This run uses the IHP SG13G2 PDK with a modified .lib file. The gates' delay, capacitance and power values were changed, so the results differ from those of the original IHP SG13G2. The other PDK files (.lef, .gds, wire RC) are unchanged.

$ cat config.mk
export PLATFORM = ihp-sg13g2
export DESIGN_NAME = wb_stage_flat
export DESIGN_NICKNAME = d
export VERILOG_FILES = /design/src/rtl/wb_stage_if.sv /design/src/rtl/wb_stage.sv /design/src/flat_wrapper.sv
export SDC_FILE = /design/constraint.sdc
export NUM_CORES = 1
export LEC_CHECK = 0
export ABC_AREA = 1
export BUFFER_PORTS_ARGS = -buffer_cell sg13g2_buf_4
export CAP_MARGIN = 25
export CORE_ASPECT_RATIO = 0.6
export CORE_MARGIN = 25
export CORE_UTILIZATION = 59
export CTS_BUF_LIST = sg13g2_buf_4 sg13g2_buf_8 sg13g2_buf_16
export CTS_CLUSTER_DIAMETER = 120
export DETAILED_ROUTE_END_ITERATION = 12
export GPL_TIMING_DRIVEN = 0
export LIB_FILES = /design/modified/sg13g2_stdcell_typ_1p20V_25C.lib
export PLACE_DENSITY = 0.88
export RECOVER_POWER = 50
export SLEW_MARGIN = 20
export SYNTH_ARGS = -nofsm -noshare
export SYNTH_HDL_FRONTEND = slang
export SYNTH_SLANG_ARGS = --single-unit
$ cat constraint.sdc
create_clock -name clk -period 4.3 [get_ports clk]
set_input_delay 0.43 -clock clk [delete_from_list [all_inputs] [get_ports clk]]
set_output_delay 0.43 -clock clk [all_outputs]
set_load 0.005 [all_outputs]
$ cat src/rtl/wb_stage_if.sv
// wb_stage_if: MEM/WB, LU and register-file write-port signals of the writeback stage
interface wb_stage_if #(
    parameter int DW = 19,
    parameter int RW = 3
);
    logic          MEM_valid;
    logic          MEM_regwrite;
    logic          MEM_memtoreg;
    logic [RW-1:0] MEM_rd;
    logic [DW-1:0] MEM_alu;
    logic [DW-1:0] MEM_rdata;
    logic          LU_valid;
    logic [RW-1:0] LU_rd;
    logic [DW-1:0] LU_data;
    logic          LU_ready;
    logic          WB_stall;
    logic          WB_regwrite;
    logic [RW-1:0] ws;
    logic [DW-1:0] wd;
    logic [7:0]    busy_mask;

    modport slave (
        input  MEM_valid, MEM_regwrite, MEM_memtoreg, MEM_rd, MEM_alu, MEM_rdata,
        input  LU_valid, LU_rd, LU_data,
        output LU_ready, WB_stall, WB_regwrite, ws, wd, busy_mask
    );

    modport master (
        output MEM_valid, MEM_regwrite, MEM_memtoreg, MEM_rd, MEM_alu, MEM_rdata,
        output LU_valid, LU_rd, LU_data,
        input  LU_ready, WB_stall, WB_regwrite, ws, wd, busy_mask
    );
endinterface

$ cat src/rtl/wb_stage.sv
// wb_stage: merges MEM/WB and buffered long-latency results onto one register-file write port
module wb_stage #(
    parameter int DW = 19,
    parameter int RW = 3
) (
    input logic        clk,
    input logic        reset,
    wb_stage_if.slave  bus
);
    localparam int DEPTH = 2;

    logic [RW-1:0] f_rd   [DEPTH];
    logic [DW-1:0] f_data [DEPTH];
    logic          head, tail;
    logic [1:0]    count;
    logic [1:0]    v;
    logic          mw, hit, conflict, enq, deq, wr_en;
    logic [RW-1:0] wr_rd;
    logic [DW-1:0] wr_data;
    logic [7:0]    mask;

    // FIFO occupancy, hazard detection and write-source selection
    always_comb begin
        v[0]     = (count == 2'd2) | ((count == 2'd1) & ~head);
        v[1]     = (count == 2'd2) | ((count == 2'd1) & head);
        mw       = bus.MEM_valid & bus.MEM_regwrite;
        hit      = (v[0] & (f_rd[0] == bus.MEM_rd)) | (v[1] & (f_rd[1] == bus.MEM_rd));
        conflict = mw & ((count == 2'd2) | hit);
        enq      = bus.LU_valid & (count < 2'd2);
        deq      = conflict | (~mw & (count != 2'd0));
        wr_en    = deq | mw;
        wr_rd    = deq ? f_rd[head] : bus.MEM_rd;
        wr_data  = deq ? f_data[head] : (bus.MEM_memtoreg ? bus.MEM_rdata : bus.MEM_alu);
        mask     = (v[0] ? (8'b1 << f_rd[0]) : 8'b0) | (v[1] ? (8'b1 << f_rd[1]) : 8'b0);
    end

    assign bus.LU_ready  = count < 2'd2;
    assign bus.WB_stall  = conflict;
    assign bus.busy_mask = mask;

    // FIFO storage needs no reset; occupancy is tracked by count
    always_ff @(posedge clk) begin
        if (enq && !reset) begin
            f_rd[tail]   <= bus.LU_rd;
            f_data[tail] <= bus.LU_data;
        end
    end

    // Pointers, occupancy and the registered write port
    always_ff @(posedge clk) begin
        if (reset) begin
            head            <= 1'b0;
            tail            <= 1'b0;
            count           <= 2'd0;
            bus.WB_regwrite <= 1'b0;
            bus.ws          <= '0;
            bus.wd          <= '0;
        end else begin
            tail            <= tail + enq;
            head            <= head + deq;
            count           <= count + {1'b0, enq} - {1'b0, deq};
            bus.WB_regwrite <= wr_en;
            if (wr_en) begin
                bus.ws <= wr_rd;
                bus.wd <= wr_data;
            end
        end
    end
endmodule

$ cat src/flat_wrapper.sv
// flat-port wrapper written by rule: the top's interface ports become plain ports
module wb_stage_flat 
#(
    parameter int DW = 19,
    parameter int RW = 3
)
  (clk, reset, bus_MEM_valid, bus_MEM_regwrite, bus_MEM_memtoreg, bus_MEM_rd, bus_MEM_alu, bus_MEM_rdata, bus_LU_valid, bus_LU_rd, bus_LU_data, bus_LU_ready, bus_WB_stall, bus_WB_regwrite, bus_ws, bus_wd, bus_busy_mask);
  wb_stage_if #(.DW(DW), .RW(RW)) bus_i ();
  input logic clk;
  input logic reset;
  input wire logic [$bits(bus_i.MEM_valid)-1:0] bus_MEM_valid;
  input wire logic [$bits(bus_i.MEM_regwrite)-1:0] bus_MEM_regwrite;
  input wire logic [$bits(bus_i.MEM_memtoreg)-1:0] bus_MEM_memtoreg;
  input wire logic [$bits(bus_i.MEM_rd)-1:0] bus_MEM_rd;
  input wire logic [$bits(bus_i.MEM_alu)-1:0] bus_MEM_alu;
  input wire logic [$bits(bus_i.MEM_rdata)-1:0] bus_MEM_rdata;
  input wire logic [$bits(bus_i.LU_valid)-1:0] bus_LU_valid;
  input wire logic [$bits(bus_i.LU_rd)-1:0] bus_LU_rd;
  input wire logic [$bits(bus_i.LU_data)-1:0] bus_LU_data;
  output wire logic [$bits(bus_i.LU_ready)-1:0] bus_LU_ready;
  output wire logic [$bits(bus_i.WB_stall)-1:0] bus_WB_stall;
  output wire logic [$bits(bus_i.WB_regwrite)-1:0] bus_WB_regwrite;
  output wire logic [$bits(bus_i.ws)-1:0] bus_ws;
  output wire logic [$bits(bus_i.wd)-1:0] bus_wd;
  output wire logic [$bits(bus_i.busy_mask)-1:0] bus_busy_mask;
  assign bus_i.MEM_valid = bus_MEM_valid;
  assign bus_i.MEM_regwrite = bus_MEM_regwrite;
  assign bus_i.MEM_memtoreg = bus_MEM_memtoreg;
  assign bus_i.MEM_rd = bus_MEM_rd;
  assign bus_i.MEM_alu = bus_MEM_alu;
  assign bus_i.MEM_rdata = bus_MEM_rdata;
  assign bus_i.LU_valid = bus_LU_valid;
  assign bus_i.LU_rd = bus_LU_rd;
  assign bus_i.LU_data = bus_LU_data;
  assign bus_LU_ready = bus_i.LU_ready;
  assign bus_WB_stall = bus_i.WB_stall;
  assign bus_WB_regwrite = bus_i.WB_regwrite;
  assign bus_ws = bus_i.ws;
  assign bus_wd = bus_i.wd;
  assign bus_busy_mask = bus_i.busy_mask;
  wb_stage #(.DW(DW), .RW(RW)) u_core (.clk(clk), .reset(reset), .bus(bus_i));
endmodule
$ cat ihp-sg13g2_excerpts/config.mk
# From ihp-sg13g2/config.mk (excerpt)
# The design's config.mk overrides what is set with ?=.
export DONT_USE_CELLS += \
sg13g2_lgcp_1 \
sg13g2_sighold \
sg13g2_slgcp_1 \
sg13g2_dfrbp_2
export IO_PLACER_V ?= Metal2
export IO_PLACER_H ?= Metal3
export MIN_ROUTING_LAYER    ?= Metal2
export MAX_ROUTING_LAYER    ?= Metal5
$ cat ihp-sg13g2_excerpts/tech.lef
# From ihp-sg13g2/lef/sg13g2_tech.lef (excerpt)
LAYER Metal2
  TYPE ROUTING ;
  DIRECTION VERTICAL ;
  PITCH 0.48 ;
  WIDTH 0.20 ;
END Metal2
LAYER Metal3
  TYPE ROUTING ;
  DIRECTION HORIZONTAL ;
  PITCH 0.42 ;
  WIDTH 0.20 ;
END Metal3
LAYER Metal4
  TYPE ROUTING ;
  DIRECTION VERTICAL ;
  PITCH 0.48 ;
  WIDTH 0.20 ;
END Metal4
LAYER Metal5
  TYPE ROUTING ;
  DIRECTION HORIZONTAL ;
  PITCH 0.42 ;
  WIDTH 0.20 ;
END Metal5
# From ihp-sg13g2/lef/sg13g2_stdcell.lef (excerpt)
SITE CoreSite
  CLASS CORE ;
  SIZE 0.48 BY 3.78 ;
END CoreSite
$ cat ihp-sg13g2_excerpts/setRC.tcl
# From ihp-sg13g2/setRC.tcl (excerpt)
# Resistance in kohm and capacitance in pF, per um of wire. Final timing uses extracted values instead.
set_layer_rc -layer Metal2 -resistance 2.53519E-03 -capacitance 1.69121E-04
set_layer_rc -layer Metal3 -resistance 1.54329E-03 -capacitance 1.82832E-04
set_layer_rc -layer Metal4 -resistance 6.31424E-04 -capacitance 1.66454E-04
set_layer_rc -layer Metal5 -resistance 6.84051E-04 -capacitance 8.57431E-05
set_wire_rc -signal -resistance 2.07259E-03 -capacitance 1.73072E-04
set_wire_rc -clock -resistance 2.48603E-03 -capacitance 1.44812E-04
$ cat ihp-sg13g2_excerpts/modified/cells.lib
/* modified .lib: these are not the original PDK's values */
/* Excerpt of the modified library that the flow read. It holds, for a selection of cell families,
   the type with the most instances after synthesis of run 1. It also covers part of the worst setup
   path after synthesis of run 1. Some of that path's arcs have their delay table, with only the
   index points near the path's slews and loads. Of an arc's conditions, only those that set its
   delay on the path are kept. The other tables are samples, cut to their first index points. Other
   cells, attributes and tables are omitted. */
/* /design/modified/sg13g2_stdcell_typ_1p20V_25C.lib (modified) */
library (sg13g2_stdcell_typ_1p20V_25C) {
  delay_model : table_lookup;
  capacitive_load_unit (1,pf);
  leakage_power_unit : "1pW";
  time_unit : "1ns";
  voltage_unit : "1V";
  nom_voltage : 1.2;
  power_lut_template (POWER_7x7ds1) {
    variable_1 : input_transition_time;
    variable_2 : total_output_net_capacitance;
  }
  lu_table_template (TIMING_DELAY_7x7ds1) {
    variable_1 : input_net_transition;
    variable_2 : total_output_net_capacitance;
  }
  power_lut_template (passive_POWER_7x1ds1) {
    variable_1 : input_transition_time;
  }
  cell (sg13g2_a21oi_1) {
    area : 9.072;
    cell_leakage_power : 143.096;
    pin (Y) {
      direction : "output";
      function : "!((A1*A2)+B1)";
      internal_power () {
        related_pin : "B1";
        rise_power (POWER_7x7ds1) {
          index_1 ("0.0186, 0.0966");
          index_2 ("0.001, 0.0234, 0.039");
          values ( \
            "0.00308669, 0.00370255, 0.00364574", \
            "0.00300488, 0.00336001, 0.00342612" \
          );
        }
      }
    }
    pin (A1) {
      direction : "input";
      capacitance : 0.00265225;
      rise_capacitance : 0.00262761;
      fall_capacitance : 0.00267689;
    }
    pin (A2) {
      direction : "input";
      capacitance : 0.00268355;
      rise_capacitance : 0.00272432;
      fall_capacitance : 0.00264278;
    }
    pin (B1) {
      direction : "input";
      capacitance : 0.0025329;
      rise_capacitance : 0.00259494;
      fall_capacitance : 0.00247086;
    }
  }
  cell (sg13g2_a21oi_2) {
    area : 14.5152;
    pin (Y) {
      direction : "output";
      function : "!((A1*A2)+B1)";
      timing () {
        related_pin : "A1";
        timing_sense : negative_unate;
        timing_type : combinational;
        cell_fall (TIMING_DELAY_7x7ds1) {
          index_1 ("0.0966, 0.174, 0.3294");
          index_2 ("0.001, 0.0468");
          values ( \
            "0.0771059, 0.212549", \
            "0.097605, 0.257112", \
            "0.125777, 0.327749" \
          );
        }
      }
    }
    pin (A1) {
      direction : "input";
      capacitance : 0.00511548;
      rise_capacitance : 0.00506714;
      fall_capacitance : 0.0051638;
    }
    pin (A2) {
      direction : "input";
      capacitance : 0.00535065;
      rise_capacitance : 0.0054308;
      fall_capacitance : 0.0052705;
    }
    pin (B1) {
      direction : "input";
      capacitance : 0.0049633;
      rise_capacitance : 0.00508785;
      fall_capacitance : 0.00483873;
    }
  }
  cell (sg13g2_and2_1) {
    area : 9.072;
    cell_leakage_power : 159.628;
    pin (X) {
      direction : "output";
      function : "(A*B)";
      timing () {
        related_pin : "A";
        timing_sense : positive_unate;
        timing_type : combinational;
        cell_rise (TIMING_DELAY_7x7ds1) {
          index_1 ("0.0186, 0.0966, 0.174");
          index_2 ("0.001, 0.0234, 0.039");
          values ( \
            "0.0682864, 0.139134, 0.184149", \
            "0.101442, 0.173292, 0.218228", \
            "0.123199, 0.195901, 0.241069" \
          );
        }
      }
    }
    pin (A) {
      direction : "input";
      capacitance : 0.00221203;
      rise_capacitance : 0.0022136;
      fall_capacitance : 0.00221044;
    }
    pin (B) {
      direction : "input";
      capacitance : 0.00220642;
      rise_capacitance : 0.00225286;
      fall_capacitance : 0.00215998;
    }
  }
  cell (sg13g2_buf_1) {
    area : 7.2576;
    cell_leakage_power : 103.698;
    pin (X) {
      direction : "output";
      function : "A";
    }
    pin (A) {
      direction : "input";
      capacitance : 0.00251236;
      rise_capacitance : 0.00254493;
      fall_capacitance : 0.0024798;
    }
  }
  cell (sg13g2_buf_8) {
    area : 23.5872;
    pin (X) {
      direction : "output";
      function : "A";
      timing () {
        related_pin : "A";
        timing_sense : positive_unate;
        timing_type : combinational;
        cell_fall (TIMING_DELAY_7x7ds1) {
          index_1 ("0.0186, 0.0966, 0.174");
          index_2 ("0.001, 0.1872");
          values ( \
            "0.0636712, 0.12987", \
            "0.1012, 0.168621", \
            "0.126186, 0.195793" \
          );
        }
      }
    }
    pin (A) {
      direction : "input";
      capacitance : 0.00950802;
      rise_capacitance : 0.00966682;
      fall_capacitance : 0.00934922;
    }
  }
  cell (sg13g2_dfrbpq_1) {
    area : 48.9888;
    cell_leakage_power : 704.512;
    pin (Q) {
      direction : "output";
      function : "IQ";
      timing () {
        related_pin : "CLK";
        timing_sense : non_unate;
        timing_type : rising_edge;
        cell_rise (TIMING_DELAY_7x7ds1) {
          index_1 ("0.0186, 0.0966, 0.174");
          index_2 ("0.001, 0.0234, 0.039");
          values ( \
            "0.189138, 0.268083, 0.320495", \
            "0.234598, 0.314239, 0.366792", \
            "0.265658, 0.345152, 0.397692" \
          );
        }
      }
    }
    pin (CLK) {
      direction : "input";
      capacitance : 0.00318513;
      rise_capacitance : 0.00341475;
      fall_capacitance : 0.00291724;
      internal_power () {
        rise_power (passive_POWER_7x1ds1) {
          index_1 ("0.0186, 0.0966, 0.174");
          values ( \
            "0.0141399, 0.0136454, 0.0136792" \
          );
        }
      }
    }
    pin (D) {
      direction : "input";
      capacitance : 0.00163256;
      rise_capacitance : 0.00162096;
      fall_capacitance : 0.00164418;
    }
    pin (RESET_B) {
      direction : "input";
      capacitance : 0.00584966;
      rise_capacitance : 0.00586108;
      fall_capacitance : 0.00584014;
    }
    ff (IQ,IQN) {
      clear : "RESET_B'";
      clocked_on : "CLK";
      next_state : "D";
    }
  }
  cell (sg13g2_inv_1) {
    area : 5.4432;
    cell_leakage_power : 80.6441;
    pin (Y) {
      direction : "output";
      function : "!(A)";
      timing () {
        related_pin : "A";
        timing_sense : negative_unate;
        timing_type : combinational;
        cell_fall (TIMING_DELAY_7x7ds1) {
          index_1 ("0.0186, 0.0966");
          index_2 ("0.001, 0.0234, 0.039");
          values ( \
            "0.0276385, 0.100286, 0.148185", \
            "0.055161, 0.163811, 0.21612" \
          );
        }
      }
    }
    pin (A) {
      direction : "input";
      capacitance : 0.00326889;
      rise_capacitance : 0.00332789;
      fall_capacitance : 0.00320991;
    }
  }
  cell (sg13g2_mux2_1) {
    area : 18.144;
    cell_leakage_power : 216.778;
    pin (X) {
      direction : "output";
      function : "(!S*A0)+(S*A1)";
      timing () {
        related_pin : "A0";
        timing_sense : positive_unate;
        timing_type : combinational;
        cell_rise (TIMING_DELAY_7x7ds1) {
          index_1 ("0.0186, 0.0966");
          index_2 ("0.001, 0.0234");
          values ( \
            "0.0863164, 0.163473", \
            "0.125117, 0.202637" \
          );
        }
      }
    }
    pin (A0) {
      direction : "input";
      capacitance : 0.00297519;
      rise_capacitance : 0.00302062;
      fall_capacitance : 0.00292975;
    }
    pin (A1) {
      direction : "input";
      capacitance : 0.00308653;
      rise_capacitance : 0.00313178;
      fall_capacitance : 0.00304128;
    }
    pin (S) {
      direction : "input";
      capacitance : 0.00540383;
      rise_capacitance : 0.00545335;
      fall_capacitance : 0.00535431;
    }
  }
  cell (sg13g2_nand2_1) {
    area : 7.2576;
    cell_leakage_power : 107.244;
    pin (Y) {
      direction : "output";
      function : "!(A*B)";
    }
    pin (A) {
      direction : "input";
      capacitance : 0.00294365;
      rise_capacitance : 0.00298619;
      fall_capacitance : 0.0029011;
    }
    pin (B) {
      direction : "input";
      capacitance : 0.00303768;
      rise_capacitance : 0.00315795;
      fall_capacitance : 0.0029174;
    }
  }
  cell (sg13g2_nand2_2) {
    area : 10.8864;
    pin (Y) {
      direction : "output";
      function : "!(A*B)";
      timing () {
        related_pin : "A";
        timing_sense : negative_unate;
        timing_type : combinational;
        cell_rise (TIMING_DELAY_7x7ds1) {
          index_1 ("0.0186, 0.0966");
          index_2 ("0.001, 0.0468");
          values ( \
            "0.029645, 0.125705", \
            "0.0565093, 0.18756" \
          );
        }
      }
    }
    pin (A) {
      direction : "input";
      capacitance : 0.00570345;
      rise_capacitance : 0.0057979;
      fall_capacitance : 0.00560901;
    }
    pin (B) {
      direction : "input";
      capacitance : 0.00582739;
      rise_capacitance : 0.00607136;
      fall_capacitance : 0.00558343;
    }
  }
  cell (sg13g2_nor2_1) {
    area : 7.2576;
    cell_leakage_power : 97.0205;
    pin (Y) {
      direction : "output";
      function : "!(A+B)";
      timing () {
        related_pin : "B";
        timing_sense : negative_unate;
        timing_type : combinational;
        cell_fall (TIMING_DELAY_7x7ds1) {
          index_1 ("0.0186, 0.0966, 0.174");
          index_2 ("0.001, 0.0234");
          values ( \
            "0.0219387, 0.0737406", \
            "0.0431965, 0.119781", \
            "0.0545436, 0.154157" \
          );
        }
      }
      internal_power () {
        related_pin : "B";
        rise_power (POWER_7x7ds1) {
          index_1 ("0.0186, 0.0966, 0.174");
          index_2 ("0.001, 0.0234, 0.039");
          values ( \
            "0.00242614, 0.00287993, 0.00288265", \
            "0.00233554, 0.00260482, 0.0026434", \
            "0.0025029, 0.0025808, 0.00260147" \
          );
        }
      }
    }
    pin (A) {
      direction : "input";
      capacitance : 0.0040441;
      rise_capacitance : 0.0040062;
      fall_capacitance : 0.00408201;
    }
    pin (B) {
      direction : "input";
      capacitance : 0.00388235;
      rise_capacitance : 0.00398038;
      fall_capacitance : 0.0037843;
    }
  }
  cell (sg13g2_nor2_2) {
    area : 10.8864;
    pin (Y) {
      direction : "output";
      function : "!(A+B)";
      timing () {
        related_pin : "B";
        timing_sense : negative_unate;
        timing_type : combinational;
        cell_rise (TIMING_DELAY_7x7ds1) {
          index_1 ("0.0186, 0.0966");
          index_2 ("0.0234, 0.039");
          values ( \
            "0.0993172, 0.144975", \
            "0.133242, 0.179925" \
          );
        }
      }
    }
    pin (A) {
      direction : "input";
      capacitance : 0.00771842;
      rise_capacitance : 0.00765761;
      fall_capacitance : 0.00777922;
    }
    pin (B) {
      direction : "input";
      capacitance : 0.00745375;
      rise_capacitance : 0.00764899;
      fall_capacitance : 0.00725849;
    }
  }
  cell (sg13g2_o21ai_1) {
    area : 9.072;
    cell_leakage_power : 136.771;
    pin (Y) {
      direction : "output";
      function : "!((A1+A2)*B1)";
      timing () {
        related_pin : "A1";
        timing_sense : negative_unate;
        timing_type : combinational;
        cell_rise (TIMING_DELAY_7x7ds1) {
          index_1 ("0.0186, 0.0966, 0.174");
          index_2 ("0.001, 0.0234");
          values ( \
            "0.123657, 0.41371", \
            "0.176394, 0.473659", \
            "0.210685, 0.524965" \
          );
        }
      }
    }
    pin (A1) {
      direction : "input";
      capacitance : 0.00438302;
      rise_capacitance : 0.00450343;
      fall_capacitance : 0.0042626;
    }
    pin (A2) {
      direction : "input";
      capacitance : 0.00434278;
      rise_capacitance : 0.0045858;
      fall_capacitance : 0.00409976;
    }
    pin (B1) {
      direction : "input";
      capacitance : 0.00417252;
      rise_capacitance : 0.00428951;
      fall_capacitance : 0.00405553;
    }
  }
  cell (sg13g2_tiehi) {
    area : 7.2576;
    cell_leakage_power : 68.518;
    pin (L_HI) {
      direction : "output";
      function : "1";
    }
  }
  cell (sg13g2_xnor2_1) {
    area : 14.5152;
    cell_leakage_power : 297.994;
    pin (Y) {
      direction : "output";
      function : "!(A^B)";
      timing () {
        related_pin : "B";
        timing_sense : positive_unate;
        timing_type : combinational;
        when : "A";
        cell_rise (TIMING_DELAY_7x7ds1) {
          index_1 ("0.0966, 0.174");
          index_2 ("0.001, 0.0234, 0.039");
          values ( \
            "0.16053, 0.269859, 0.338989", \
            "0.194686, 0.305446, 0.374907" \
          );
        }
      }
    }
    pin (A) {
      direction : "input";
      capacitance : 0.00742076;
      rise_capacitance : 0.00746457;
      fall_capacitance : 0.00737695;
    }
    pin (B) {
      direction : "input";
      capacitance : 0.00671657;
      rise_capacitance : 0.00674469;
      fall_capacitance : 0.00668845;
    }
  }
}
The following results are with the modified .lib, not the original.
# [Cells and area after synthesis of run 1, for the excerpt's cell types]
[synth_cell_usage] cell="a21oi_1" count=86 area_um2=780.2
[synth_cell_usage] cell="nor2_1" count=74 area_um2=537.1
[synth_cell_usage] cell="dfrbpq_1" count=71 area_um2=3478.2
[synth_cell_usage] cell="inv_1" count=45 area_um2=244.9
[synth_cell_usage] cell="and2_1" count=36 area_um2=326.6
[synth_cell_usage] cell="nand2_1" count=25 area_um2=181.4
[synth_cell_usage] cell="mux2_1" count=19 area_um2=344.7
[synth_cell_usage] cell="buf_1" count=17 area_um2=123.4
[synth_cell_usage] cell="buf_8" count=6 area_um2=141.5
[synth_cell_usage] cell="o21ai_1" count=6 area_um2=54.4
[synth_cell_usage] cell="nand2_2" count=4 area_um2=43.5
[synth_cell_usage] cell="nor2_2" count=3 area_um2=32.7
[synth_cell_usage] cell="a21oi_2" count=2 area_um2=29.0
[synth_cell_usage] cell="xnor2_1" count=1 area_um2=14.5
[synth_cell_usage] cell="tiehi" count=1 area_um2=7.3
[synth_cell_usage] cell="types not in the excerpt (15)" count=69 area_um2=738.3
[synth_cell_usage] cell="total" count=465 area_um2=7077.8

# [Slew, load and delay along the worst setup path after synthesis of run 1]
# OpenSTA, ideal clock, no wires.
[synth_launch] kind="in2reg" port_arrival_ns=0.4300
[synth_arcs] cell="inv_1" arc="A -> Y" edges="rise -> fall" input_slew_ns=0.0000 fanout=3 output_load_pF=0.0140 arc_delay_ns=0.0582
[synth_arcs] cell="nor2_1" arc="A -> Y" edges="fall -> rise" input_slew_ns=0.0618 fanout=1 output_load_pF=0.0040 arc_delay_ns=0.0730
[synth_arcs] cell="nor2_1" arc="B -> Y" edges="rise -> fall" input_slew_ns=0.0556 fanout=1 output_load_pF=0.0038 arc_delay_ns=0.0398
[synth_arcs] cell="nor3_1" arc="C -> Y" edges="fall -> rise" input_slew_ns=0.0294 fanout=1 output_load_pF=0.0051 arc_delay_ns=0.0950
[synth_arcs] cell="a21oi_2" arc="A1 -> Y" edges="rise -> fall" input_slew_ns=0.1037 fanout=3 output_load_pF=0.0112 arc_delay_ns=0.1096
[synth_arcs] cell="nand2_2" arc="A -> Y" edges="fall -> rise" input_slew_ns=0.0786 fanout=1 output_load_pF=0.0078 arc_delay_ns=0.0684
[synth_arcs] cell="nor2b_2" arc="A -> Y" edges="rise -> fall" input_slew_ns=0.0587 fanout=1 output_load_pF=0.0094 arc_delay_ns=0.0427
[synth_arcs] cell="buf_8" arc="A -> X" edges="fall -> fall" input_slew_ns=0.0335 fanout=9 output_load_pF=0.0449 arc_delay_ns=0.0865
[synth_arcs] cell="nor2_2" arc="B -> Y" edges="fall -> rise" input_slew_ns=0.0330 fanout=9 output_load_pF=0.0326 arc_delay_ns=0.1327
[synth_arcs] cell="xnor2_1" arc="B -> Y" edges="rise -> rise" input_slew_ns=0.1520 fanout=1 output_load_pF=0.0040 arc_delay_ns=0.1997
[synth_arcs] cell="nor2_1" arc="B -> Y" edges="rise -> fall" input_slew_ns=0.1354 fanout=1 output_load_pF=0.0016 arc_delay_ns=0.0514
[synth_capture] arrival_time_ns=1.3872 required_time_ns=4.1513 path_slack_ns=2.7641

The following results are with the modified .lib, not the original.
==> metrics, run 1 <==
result of the run=finished, violations left; violated checks=max-fanout violations; synthesized area per cell=15.2 sq um; main flop type after synthesis=dfrbpq_1; endpoint arrival time on the critical path=2.51 ns; post-synth top area share=49.1%; routed wl Metal3=8830 um; sequential area share after synthesis=49.1%; Peak VDD IR=5.53 mV; hold buffer count at cts=0; die height=135 um; end-of-flow core utilization=85.3%; standard cell with the maximum stage delay on the critical path=a21oi_1; Critical Path Max Stage Delay=0.32 ns; internal power=2150 uW; max_slew headroom=80.0%; final setup vio count=0; fmax=427 MHz; setup repair after global routing missed its margin=false; Critical Path End=u_core.bus.wd[8]; Setup TNS Final=0 ns; I/O pin count=102; Max H-tree Level=4; start point of the critical path=u_core.count[1]; die area=25,800 sq um; required time at the endpoint of the critical path=4.46 ns; core region area=11,700 sq um; count of distinct cell types in the synthesized netlist=30; global-route usage over all layers=9.83%; antenna violations before repair=0; number of antenna-violating nets in the routed design=0; detailed-route via count=3,742; worst min path class=input pin to register; clock network fraction of design power=34.0%; total congestion overflow=0; biggest area consumer among synthesized cells=dfrbpq_1; number of gates resized after CTS=0; clock tree sinks=71; biggest area contributors in the synthesized netlist=dfrbpq_1, a21oi_1, nor2_1, mux2_1, and2_1; initial standard-cell utilization of the core=60.5%; die boundary width=191 um; reg2reg path depth=13; area growth from synthesis to final layout=40.9%; fraction of power spent switching nets=18.4%; post-layout min period=2.34 ns; detailed-routing iteration count for the pre-antenna-repair pass=4; Fin Clk Skew=0.00472 ns; switching power of the nets=487 uW; via density per instance=5.45; leakage power total=0.227 uW; Post-CTS Repair Setup Buffers=0; Metal4 routed wirelength=575 um; Final Net Count=748; post-route Metal2 wirelength=9070 um; Buffers on Ports=100; well tap count=0; critical path start-end classification=register to register; reg2reg start=u_core.count[1]; # rows=22; clock slew seen by the registers of the worst setup and hold paths=0.03 ns; GP Congestion=0.589; Cell Area, Synth=7080 sq um; period utilisation layout=54.5%; DR WL/cell=26.9 um; vias in the first global route=3,924; synthesis warning total=1; destination of the worst register-to-register timing path=u_core.bus.wd[8]; number of pins with negative max-slew slack in the final report=0; type of element capturing the critical path=register; cell-by-cell trace of the critical path=inv_1 -> nor2_2 -> a21oi_1 -> inv_4 -> a21oi_2 -> nand2_2 -> nor2b_2 -> buf_8 -> buf_1 -> buf_8 -> buf_1 -> a21oi_1 -> a21o_1; endpoints failing hold=0; power share of the sequential group=51.7%; wire length of the first global-routing pass=27,800 um; slew at the pin closest to its max-slew limit=0.503 ns; remaining routing DRC violations=0; startpoint type of the worst setup path=register; synthesized flop and latch total=71; flop-to-flop setup slack=1.96 ns; Power Dens Cells=265 nW/um^2; proportion of layout cells with a drive suffix above 1=17.8%; number of max-fanout violations in the final report=1; count of filler cells inserted in the layout=408; number of clock buffers inserted by TritonCTS=17; initial drt markers=207; DPL Wire Length=14,600 um; max-cap viol count=0; clock network latency to the later pin of the worst-skew pair=0.31 ns; part of the total power dissipated in combinational logic=14.3%; number of antenna repair diodes=0; maximum number of pins on one net before global-route repair=17; TritonCTS clock tree=built; synthesized instance count=465; Max Buffers Root-to-Sink=2; Root Buffer=buf_8; maximum fanout along the worst path=8; final wirelength=18,500 um
## cells by family after synthesis
family	Yosys count	synth area share [%]
buffers and inverters	80	8.95
muxes	19	4.87
AOI/OAI and AO/OA	115	15.9
DFF	71	49.1
and+or+nand+nor	178	20.8
other	1	0.103
xor gates and xnor gates	1	0.205
## worst min path at each step
| stage | start | end | cells after the start |
|---|---|---|---|
| 2_1_floorplan | u_core.f_data[1][0] | u_core.f_data[1][0] | 2 |
| 3_3_place_gp | u_core.f_data[1][1] | u_core.f_data[1][1] | 2 |
| 3_5_place_dp | u_core.f_data[1][4] | u_core.f_data[1][4] | 2 |
| 4_1_cts | bus_LU_data[3] | u_core.f_data[0][3] | 3 |
| 5_1_grt | bus_LU_rd[2] | u_core.f_rd[1][2] | 3 |
| 6_report | bus_LU_rd[2] | u_core.f_rd[1][2] | 3 |
## cell type report
class	instances	area [sq um]	share of cell area (%)
flip-flops and latches	71	3480	34.9
multi-input cells	313	2950	29.5
repair buffers	125	1610	16.2
clock buffers	17	749	7.51
tie cells	71	515	5.17
plain buffers	29	328	3.29
inverters	51	298	2.98
clock inverters	9	49.0	0.491
## per-layer routing
layer / vias up / part of all wire (%) / GRT usage [%]
Metal4: 2 / 3.1 / 0.337
Metal3: 110 / 48 / 16.7
Metal5: - / 0.038 / 0
Metal2: 1702 / 49 / 23.1
Metal1: 1928 / - / -
## synthesized netlist by cell type (4+ instances only)
master / count
o21ai_1: 6
nand2_2: 4
a21o_1: 16
buf_8: 6
nor3_1: 17
nor2b_1: 9
nor2_1: 74
buf_1: 17
mux2_1: 19
dfrbpq_1: 71
nand2_1: 25
and2_1: 36
buf_2: 4
inv_4: 4
a21oi_1: 86
inv_1: 45
a22oi_1: 4
## worst max-delay path: cells and delay by family (launching register included)
| family | cells | cell delay, ns |
|---|---|---|
| AND/OR/NAND/NOR | 3 | 0.26 |
| AO/OA/AOI/OAI | 4 | 0.78 |
| buffers and inverters | 6 | 0.88 |
| flip-flops | 1 | 0.26 |
## state kept, by name, summed over array words and instances, names as in the netlist
| name | count |
|---|---|
| u_core.bus.WB_regwrite | 1 |
| u_core.f_data | 38 |
| u_core.f_rd | 6 |
| u_core.bus.ws | 3 |
| u_core.bus.wd | 19 |
| u_core.head | 1 |
| u_core.count | 2 |
| u_core.tail | 1 |
## power by group through the flow
| stage | combinational [uW] | clock [uW] | sequential (uW) |
|---|---|---|---|
| 2_1_floorplan | 220 | 0 | 1360 |
| 3_5_place_dp | 370 | 0 | 1380 |
| 6_report | 377 | 899 | 1370 |
| 4_1_cts | 378 | 904 | 1370 |
| 5_1_grt | 409 | 931 | 1370 |
| 3_3_place_gp | 348 | 0 | 1370 |
## per-stage QoR
step	instances	setup slack (ns)	total power [uW]	hold WS (ns)	instance area, sq um
floorplan	535	2.76	1580	0.340	7590
global placement	635	2.52	1720	0.354	9040
detailed placement	660	2.16	1750	0.360	9220
CTS	686	2.18	2650	0.285	10000
global route	686	1.77	2710	0.298	9980
finish	686	1.96	2640	0.311	9980
## cells in the final DEF, fill, tap and decap left out
master,n
a21o_1,16
a21o_2,1
a21oi_1,87
a21oi_2,1
a22oi_1,4
and2_1,36
buf_1,46
buf_16,16
buf_2,3
buf_4,79
buf_8,7
dfrbpq_1,71
dlygate4sd2_1,20
inv_1,55
inv_2,2
inv_4,3
mux2_1,19
nand2_1,25
nand2_2,4
nand2b_1,1
nand3_1,3
nand3b_1,1
nor2_1,74
nor2_2,3
nor2b_1,9
nor2b_2,2
nor3_1,18
nor3_2,1
nor4_1,1
o21ai_1,6
tiehi,71
xnor2_1,1
No activity file was read; power rests on OpenSTA's default activity.
==> inputs of run 2 (changes only) <==
CORE_UTILIZATION = 55   (was 59)
PLACE_DENSITY = 0.82   (was 0.88)
clock period = 2.3 ns   (was 4.3 ns; I/O delays follow)
The following results are with the modified .lib, not the original.
==> run 2 against run 1 <==
  * Total power grew 86%
  * Die area grew 4.9%
  * Register-to-register slack lost 1.8 ns
  * Sequential share of layout area is essentially flat
  * The flow still finishes with violations (max-fanout violations)
  * Critical path type unchanged
  * Via count shrank 3.1%
  * Global-route usage shrank 1.0 points
  * Flip-flop and latch count is the same
==> metrics, run 2 (synthesis gave the netlist of run 1 again) <==
result of the run=finished, violations left; violated checks=max-fanout violations; Largest Register=u_core.f_data; core region area=12,100 sq um; global-route usage over all layers=8.81%; commonest non-fill, non-tap cells in the layout=a21oi_1, buf_4, nor2_1; vias in the first global route=3,764; period utilisation layout=93.4%; fmax=465 MHz; number of antenna-violating nets in the routed design=0; number of buffers and inverters on the critical path=6; instance area after placement=9220 sq um; wire length of the first global-routing pass=26,900 um; type of element capturing the critical path=register; GP Congestion=0.590; detailed-route via count=3,626; cell-by-cell trace of the critical path=buf_2 -> buf_1 -> a21o_1 -> nand2_1 -> nand2_2 -> nor2b_2 -> buf_8 -> buf_1 -> buf_8 -> buf_1 -> a21oi_1 -> a21o_1; maximum number of pins on one net before global-route repair=17; number of clock buffers inserted by TritonCTS=17; Post-CTS Repair Setup Buffers=0; number of max-fanout violations in the final report=1; clock network latency to the later pin of the worst-skew pair=0.31 ns; post-route Metal2 wirelength=8700 um; post-layout min period=2.15 ns; Max Buffers Root-to-Sink=2; Max H-tree Level=4; leakage power total=0.248 uW; endpoint arrival time on the critical path=2.31 ns; final wirelength=17,900 um; number of antenna repair diodes=0; Critical Path Max Stage Delay=0.24 ns; endpoints failing hold=0; number of pins with negative max-slew slack in the final report=0; number of gates resized after CTS=0; Fin Clk Skew=0.0101 ns; proportion of layout cells with a drive suffix above 1=17.6%; clock tree sinks=71; final std cell area, no fill=9980 sq um; remaining routing DRC violations=0; maximum fanout along the worst path=8; count of filler cells inserted in the layout=485; Final Net Count=748; area growth from synthesis to final layout=41.0%; TritonCTS clock tree=built; die area=27,100 sq um; Metal4 track demand over resource in global routing=0%; detailed-routing iteration count for the pre-antenna-repair pass=4; standard cell with the maximum stage delay on the critical path=a21o_1; leading cell type in the layout, fill and taps excluded=a21oi_1; worst min path class=input pin to register; startpoint type of the worst setup path=register; die boundary width=196 um; I/O pin count=102; clock slew seen by the registers of the worst setup and hold paths=0.03 ns; Power Dens Cells=492 nW/um^2; DPL Wire Length=14,600 um; start point of the critical path=u_core.head; well tap count=0; initial drt markers=212; required time at the endpoint of the critical path=2.46 ns; Buffers on Ports=100; max_slew headroom=82.5%; critical path start-end classification=register to register; reg2reg start=u_core.head; hold buffer count at cts=0; GR Metal3 Demand/Resource=15.5%; Largest delay share family, worst path=buffers and inverters; Root Buffer=buf_8; Setup TNS Final=0 ns; DR WL/cell=26.1 um; slew at the pin closest to its max-slew limit=0.438 ns; Hold Path Origin=bus_LU_data[8]; Peak VDD IR=5.15 mV; max FFs per register=38; largest registers=u_core.f_data x38, u_core.bus.wd x19, u_core.f_rd x6; # rows=22; initial standard-cell utilization of the core=58.3%; final setup vio count=0; setup repair after global routing missed its margin=false; Metal2 capacity usage during global routing=20.2%; die height=138 um; global route hottest layer=Metal2; antenna violations before repair=0; crit-path most repeated cell=buf_1; via density per instance=5.29; total congestion overflow=0; routed wl Metal3=8760 um; max-cap viol count=0; Metal4 routed wirelength=457 um
-- run 2: worst reg2reg max path, stage delays in order, from the launching register on --
cell and delay [ns]:
dfrbpq_1 0.21, buf_2 0.09, buf_1 0.18, a21o_1 0.24, nand2_1 0.15, nand2_2 0.12
nor2b_2 0.08, buf_8 0.08, buf_1 0.21, buf_8 0.14, buf_1 0.18, a21oi_1 0.15
a21o_1 0.17
-- run 2: metrics by stage --
stage | utilization [%] | instances | setup slack [ns] | hold slack (ns) | power, uW
finish | 82.2 | 686 | 0.151 | 0.114 | 4910
global route | 82.2 | 686 | 0.0371 | 0.0960 | 5060
CTS | 82.6 | 686 | 0.162 | 0.101 | 4950
detailed placement | 76.0 | 660 | 0.196 | 0.370 | 3270
global placement | 74.5 | 635 | 0.639 | 0.354 | 3220
floorplan | - | 535 | 0.855 | 0.340 | 2960
-- run 2: final timing paths --
path | slack [ns] | cells past startpoint | end
min reg2reg | 0.38 | 2 | u_core.f_data[0][10]
min | 0.11 | 3 | u_core.f_data[0][8]
max reg2reg | 0.15 | 12 | u_core.bus.ws[1]
max | 0.15 | 12 | u_core.bus.ws[1]
-- run 2: power breakdown --
part	switching (uW)	internal, uW
clock network	468	1200
registers	76.3	2480
logic	342	352
total	886	4030
-- run 2: per-layer routing --
layer	part of all wire, %	up-vias
Metal5	0	-
Metal1	-	1928
Metal2	49	1619
Metal3	49	79
Metal4	2.5	0
-- run 2: cell type report --
class	instances	area, sq um	area share [%]
Sequential cell	71	3480	34.9
Multi-Input combinational cell	313	2950	29.5
Timing Repair Buffer	125	1610	16.1
Clock buffer	17	749	7.51
Tie cell	71	515	5.16
Buffer	29	327	3.27
Inverter	51	303	3.04
Clock inverter	9	49.0	0.491
==> inputs of run 3 (changes only) <==
ABC_AREA = not set   (was 1)
CORE_UTILIZATION = 54   (was 55)
RECOVER_POWER = not set   (was 50)
The following results are with the modified .lib, not the original.
==> run 3 against run 2 <==
  * The flow finishes with violations (max-fanout violations, negative setup slack)
  * Design area is 3.3% lower
  * Critical path type is now register to primary output
  * Critical endpoint is now bus_busy_mask[3]
  * Worst setup slack worse by 0.20 ns
  * Synthesized cell count is 23% lower
  * Critical path depth is 5 lower
  * Maximum frequency is 8.4% lower
  * Clock skew is 0.0031 ns lower
==> metrics, run 3 <==
maximum number of pins on one net before global-route repair=17; clock tree sinks=71; number of clock buffers inserted by TritonCTS=17; Critical Path End=bus_busy_mask[3]; synthesis warning total=1; worst-case setup slack after placement=0.162 ns; footprint of the multi-input gates=2930 sq um; Setup TNS Final=-0.0465 ns; destination of the worst register-to-register timing path=u_core.bus.wd[15]; proportion of layout cells with a drive suffix above 1=22.3%; reg2reg path depth=11; switching power of the nets=873 uW; well tap count=0; initial standard-cell utilization of the core=56.4%; leading post-synthesis cells by instance count=dfrbpq_1, mux2_1, a21oi_1; count of distinct cell types in the synthesized netlist=26; # rows=22; detailed-routing iteration count for the pre-antenna-repair pass=4; number of pins with negative max-slew slack in the final report=0; area growth from synthesis to final layout=43.3%; worst min path class=input pin to register; global-route usage over all layers=8.52%; internal power=4190 uW; fraction of power spent switching nets=17.3%; synthesized instance count=357; Stages on worst setup path=7; cell-by-cell trace of the critical path=buf_1 -> nand2b_1 -> o21ai_1 -> nand2b_1 -> buf_2 -> o21ai_1 -> buf_4; Max H-tree Level=4; via density per instance=5.55; wire length of the first global-routing pass=24,300 um; slew at the pin closest to its max-slew limit=0.399 ns; Cell Area, Synth=6730 sq um; final setup vio count=1; required time at the endpoint of the critical path=2.07 ns; main flop type after synthesis=dfrbpq_1; max FFs per register=38; clock network latency to the later pin of the worst-skew pair=0.31 ns; number of antenna repair diodes=0; remaining routing DRC violations=0; initial drt markers=216; TritonCTS clock tree=built; post-synth top area share=51.7%; synthesized area per cell=18.9 sq um; leakage power total=0.268 uW; hold buffer count at cts=0; Largest delay share family, worst path=compound AO/OA/AOI/OAI gates; I/O pin count=102; number of max-fanout violations in the final report=1; antenna violations before repair=0; leading cell type in the layout, fill and taps excluded=buf_4; Fin Clk Skew=0.00700 ns; period utilisation layout=102%; violated checks=max-fanout violations, negative setup slack; Critical Path Max Stage Delay=0.40 ns; die boundary width=194 um; critical path start-end classification=register to primary output; DPL Wire Length=13,300 um; Power Dens Cells=524 nW/um^2; total congestion overflow=0; synthesized flop and latch total=71; commonest non-fill, non-tap cells in the layout=buf_4, dfrbpq_1, tiehi; vias in the first global route=3,342; Buffers on Ports=99; die height=136 um; max-cap viol count=0; start point of the critical path=u_core.count[1]; Largest Register=u_core.f_data; result of the run=finished, violations left; biggest area consumer among synthesized cells=dfrbpq_1; cell with the most instances after synthesis=dfrbpq_1; fmax=426 MHz; flop-to-flop setup slack=0.15 ns; worst setup slack after layout=-0.0465 ns; part of the total power dissipated in combinational logic=14.4%; die area=26,500 sq um; detailed-route via count=3,192; clock network fraction of design power=33.1%; startpoint type of the worst setup path=register; max_slew headroom=84.1%; Max Buffers Root-to-Sink=2; endpoint arrival time on the critical path=2.12 ns; sequential area share after synthesis=51.7%; reg2reg start=u_core.head; DR WL/cell=28.6 um; Storage cell area=3480 sq um; largest registers=u_core.f_data x38, u_core.bus.wd x19, u_core.f_rd x6; clock slew seen by the registers of the worst setup and hold paths=0.03 ns; number of buffers and inverters on the critical path=3; Root Buffer=buf_8; endpoints failing hold=0; count of filler cells inserted in the layout=426; Final Net Count=637; Peak VDD IR=5.79 mV; number of antenna-violating nets in the routed design=0; setup repair after global routing missed its margin=true; type of element capturing the critical path=primary output; power share of the sequential group=52.5%; standard cell with the maximum stage delay on the critical path=o21ai_1; maximum fanout along the worst path=8; GP Congestion=0.498; post-layout min period=2.35 ns; biggest area contributors in the synthesized netlist=dfrbpq_1, mux2_1, a21oi_1, nor2b_1, o21ai_1; final wirelength=16,500 um; core region area=11,900 sq um
## run 3: changes by cell type in the layout (fill, tap and decap cells not counted), moves of 24 or more
cell     previous run  this run
mux2_1             19        66
nor2_1             74         3
a21oi_1            86        43
nor2b_1             9        42
and2_1             36         1
inv_1              54        14
o21ai_1             6        30
## run 3: final cells by class
cell class | count | area share, %
clock inverters | 9 | 0.508
repair buffers | 122 | 16.7
plain buffers | 24 | 3.08
clock buffers | 17 | 7.76
flip-flops and latches | 71 | 36.0
inverters | 5 | 0.282
multi-input cells | 256 | 30.3
tie cells | 71 | 5.34
## run 3: worst min path at each step
| stage | start | to | slack (ns) | cells past startpoint |
|---|---|---|---|---|
| after floorplan | u_core.f_data[1][17] | u_core.f_data[1][17] | 0.36 | 1 |
| final | bus_LU_data[14] | u_core.f_data[1][14] | 0.13 | 2 |
| after CTS | bus_LU_data[16] | u_core.f_data[1][16] | 0.12 | 2 |
| after detailed placement | u_core.f_data[1][17] | u_core.f_data[1][17] | 0.37 | 1 |
| after global routing | bus_LU_data[16] | u_core.f_data[1][16] | 0.11 | 2 |
| after global placement | u_core.f_data[1][6] | u_core.f_data[1][6] | 0.37 | 1 |
## run 3: repair_timing
action / in CTS / in global routing
setup buffers: 0 / 2
gates resized for setup: 0 / 1
endpoints found under the setup margin: 0 / 10
## run 3: stage by stage
step,util (%),instance area (sq um),power [uW],std cells,hold WS (ns)
4_1_cts,80.7,9630,5060,573,0.120
5_1_grt,80.9,9650,5210,575,0.105
3_3_place_gp,72.7,8680,3350,526,0.369
6_report,80.9,9650,5060,575,0.133
2_1_floorplan,-,7240,3090,427,0.356
3_5_place_dp,74.0,8830,3390,547,0.369
## run 3: kinds of logic after synthesis
| kind of cell | after synthesis | synth area share, % |
|---|---|---|
| buf+inv | 29 | 4.82 |
| xor+xnor | 7 | 1.51 |
| simple gates | 107 | 13.7 |
| mux | 66 | 17.8 |
| other cells | 1 | 0.108 |
| flops | 71 | 51.7 |
| compound gates | 76 | 10.4 |
## run 3: power by group through the flow
stage,logic (uW),registers [uW],clock network (uW)
6_report,728,2660,1670
5_1_grt,785,2680,1740
4_1_cts,722,2660,1680
3_5_place_dp,714,2670,0
3_3_place_gp,685,2660,0
2_1_floorplan,453,2640,0
## run 3: metal layers
metal	global-route usage (%)	wire (um)
Metal5	0	40
Metal3	13.6	7160
Metal2	21.5	8760
Metal4	0	495
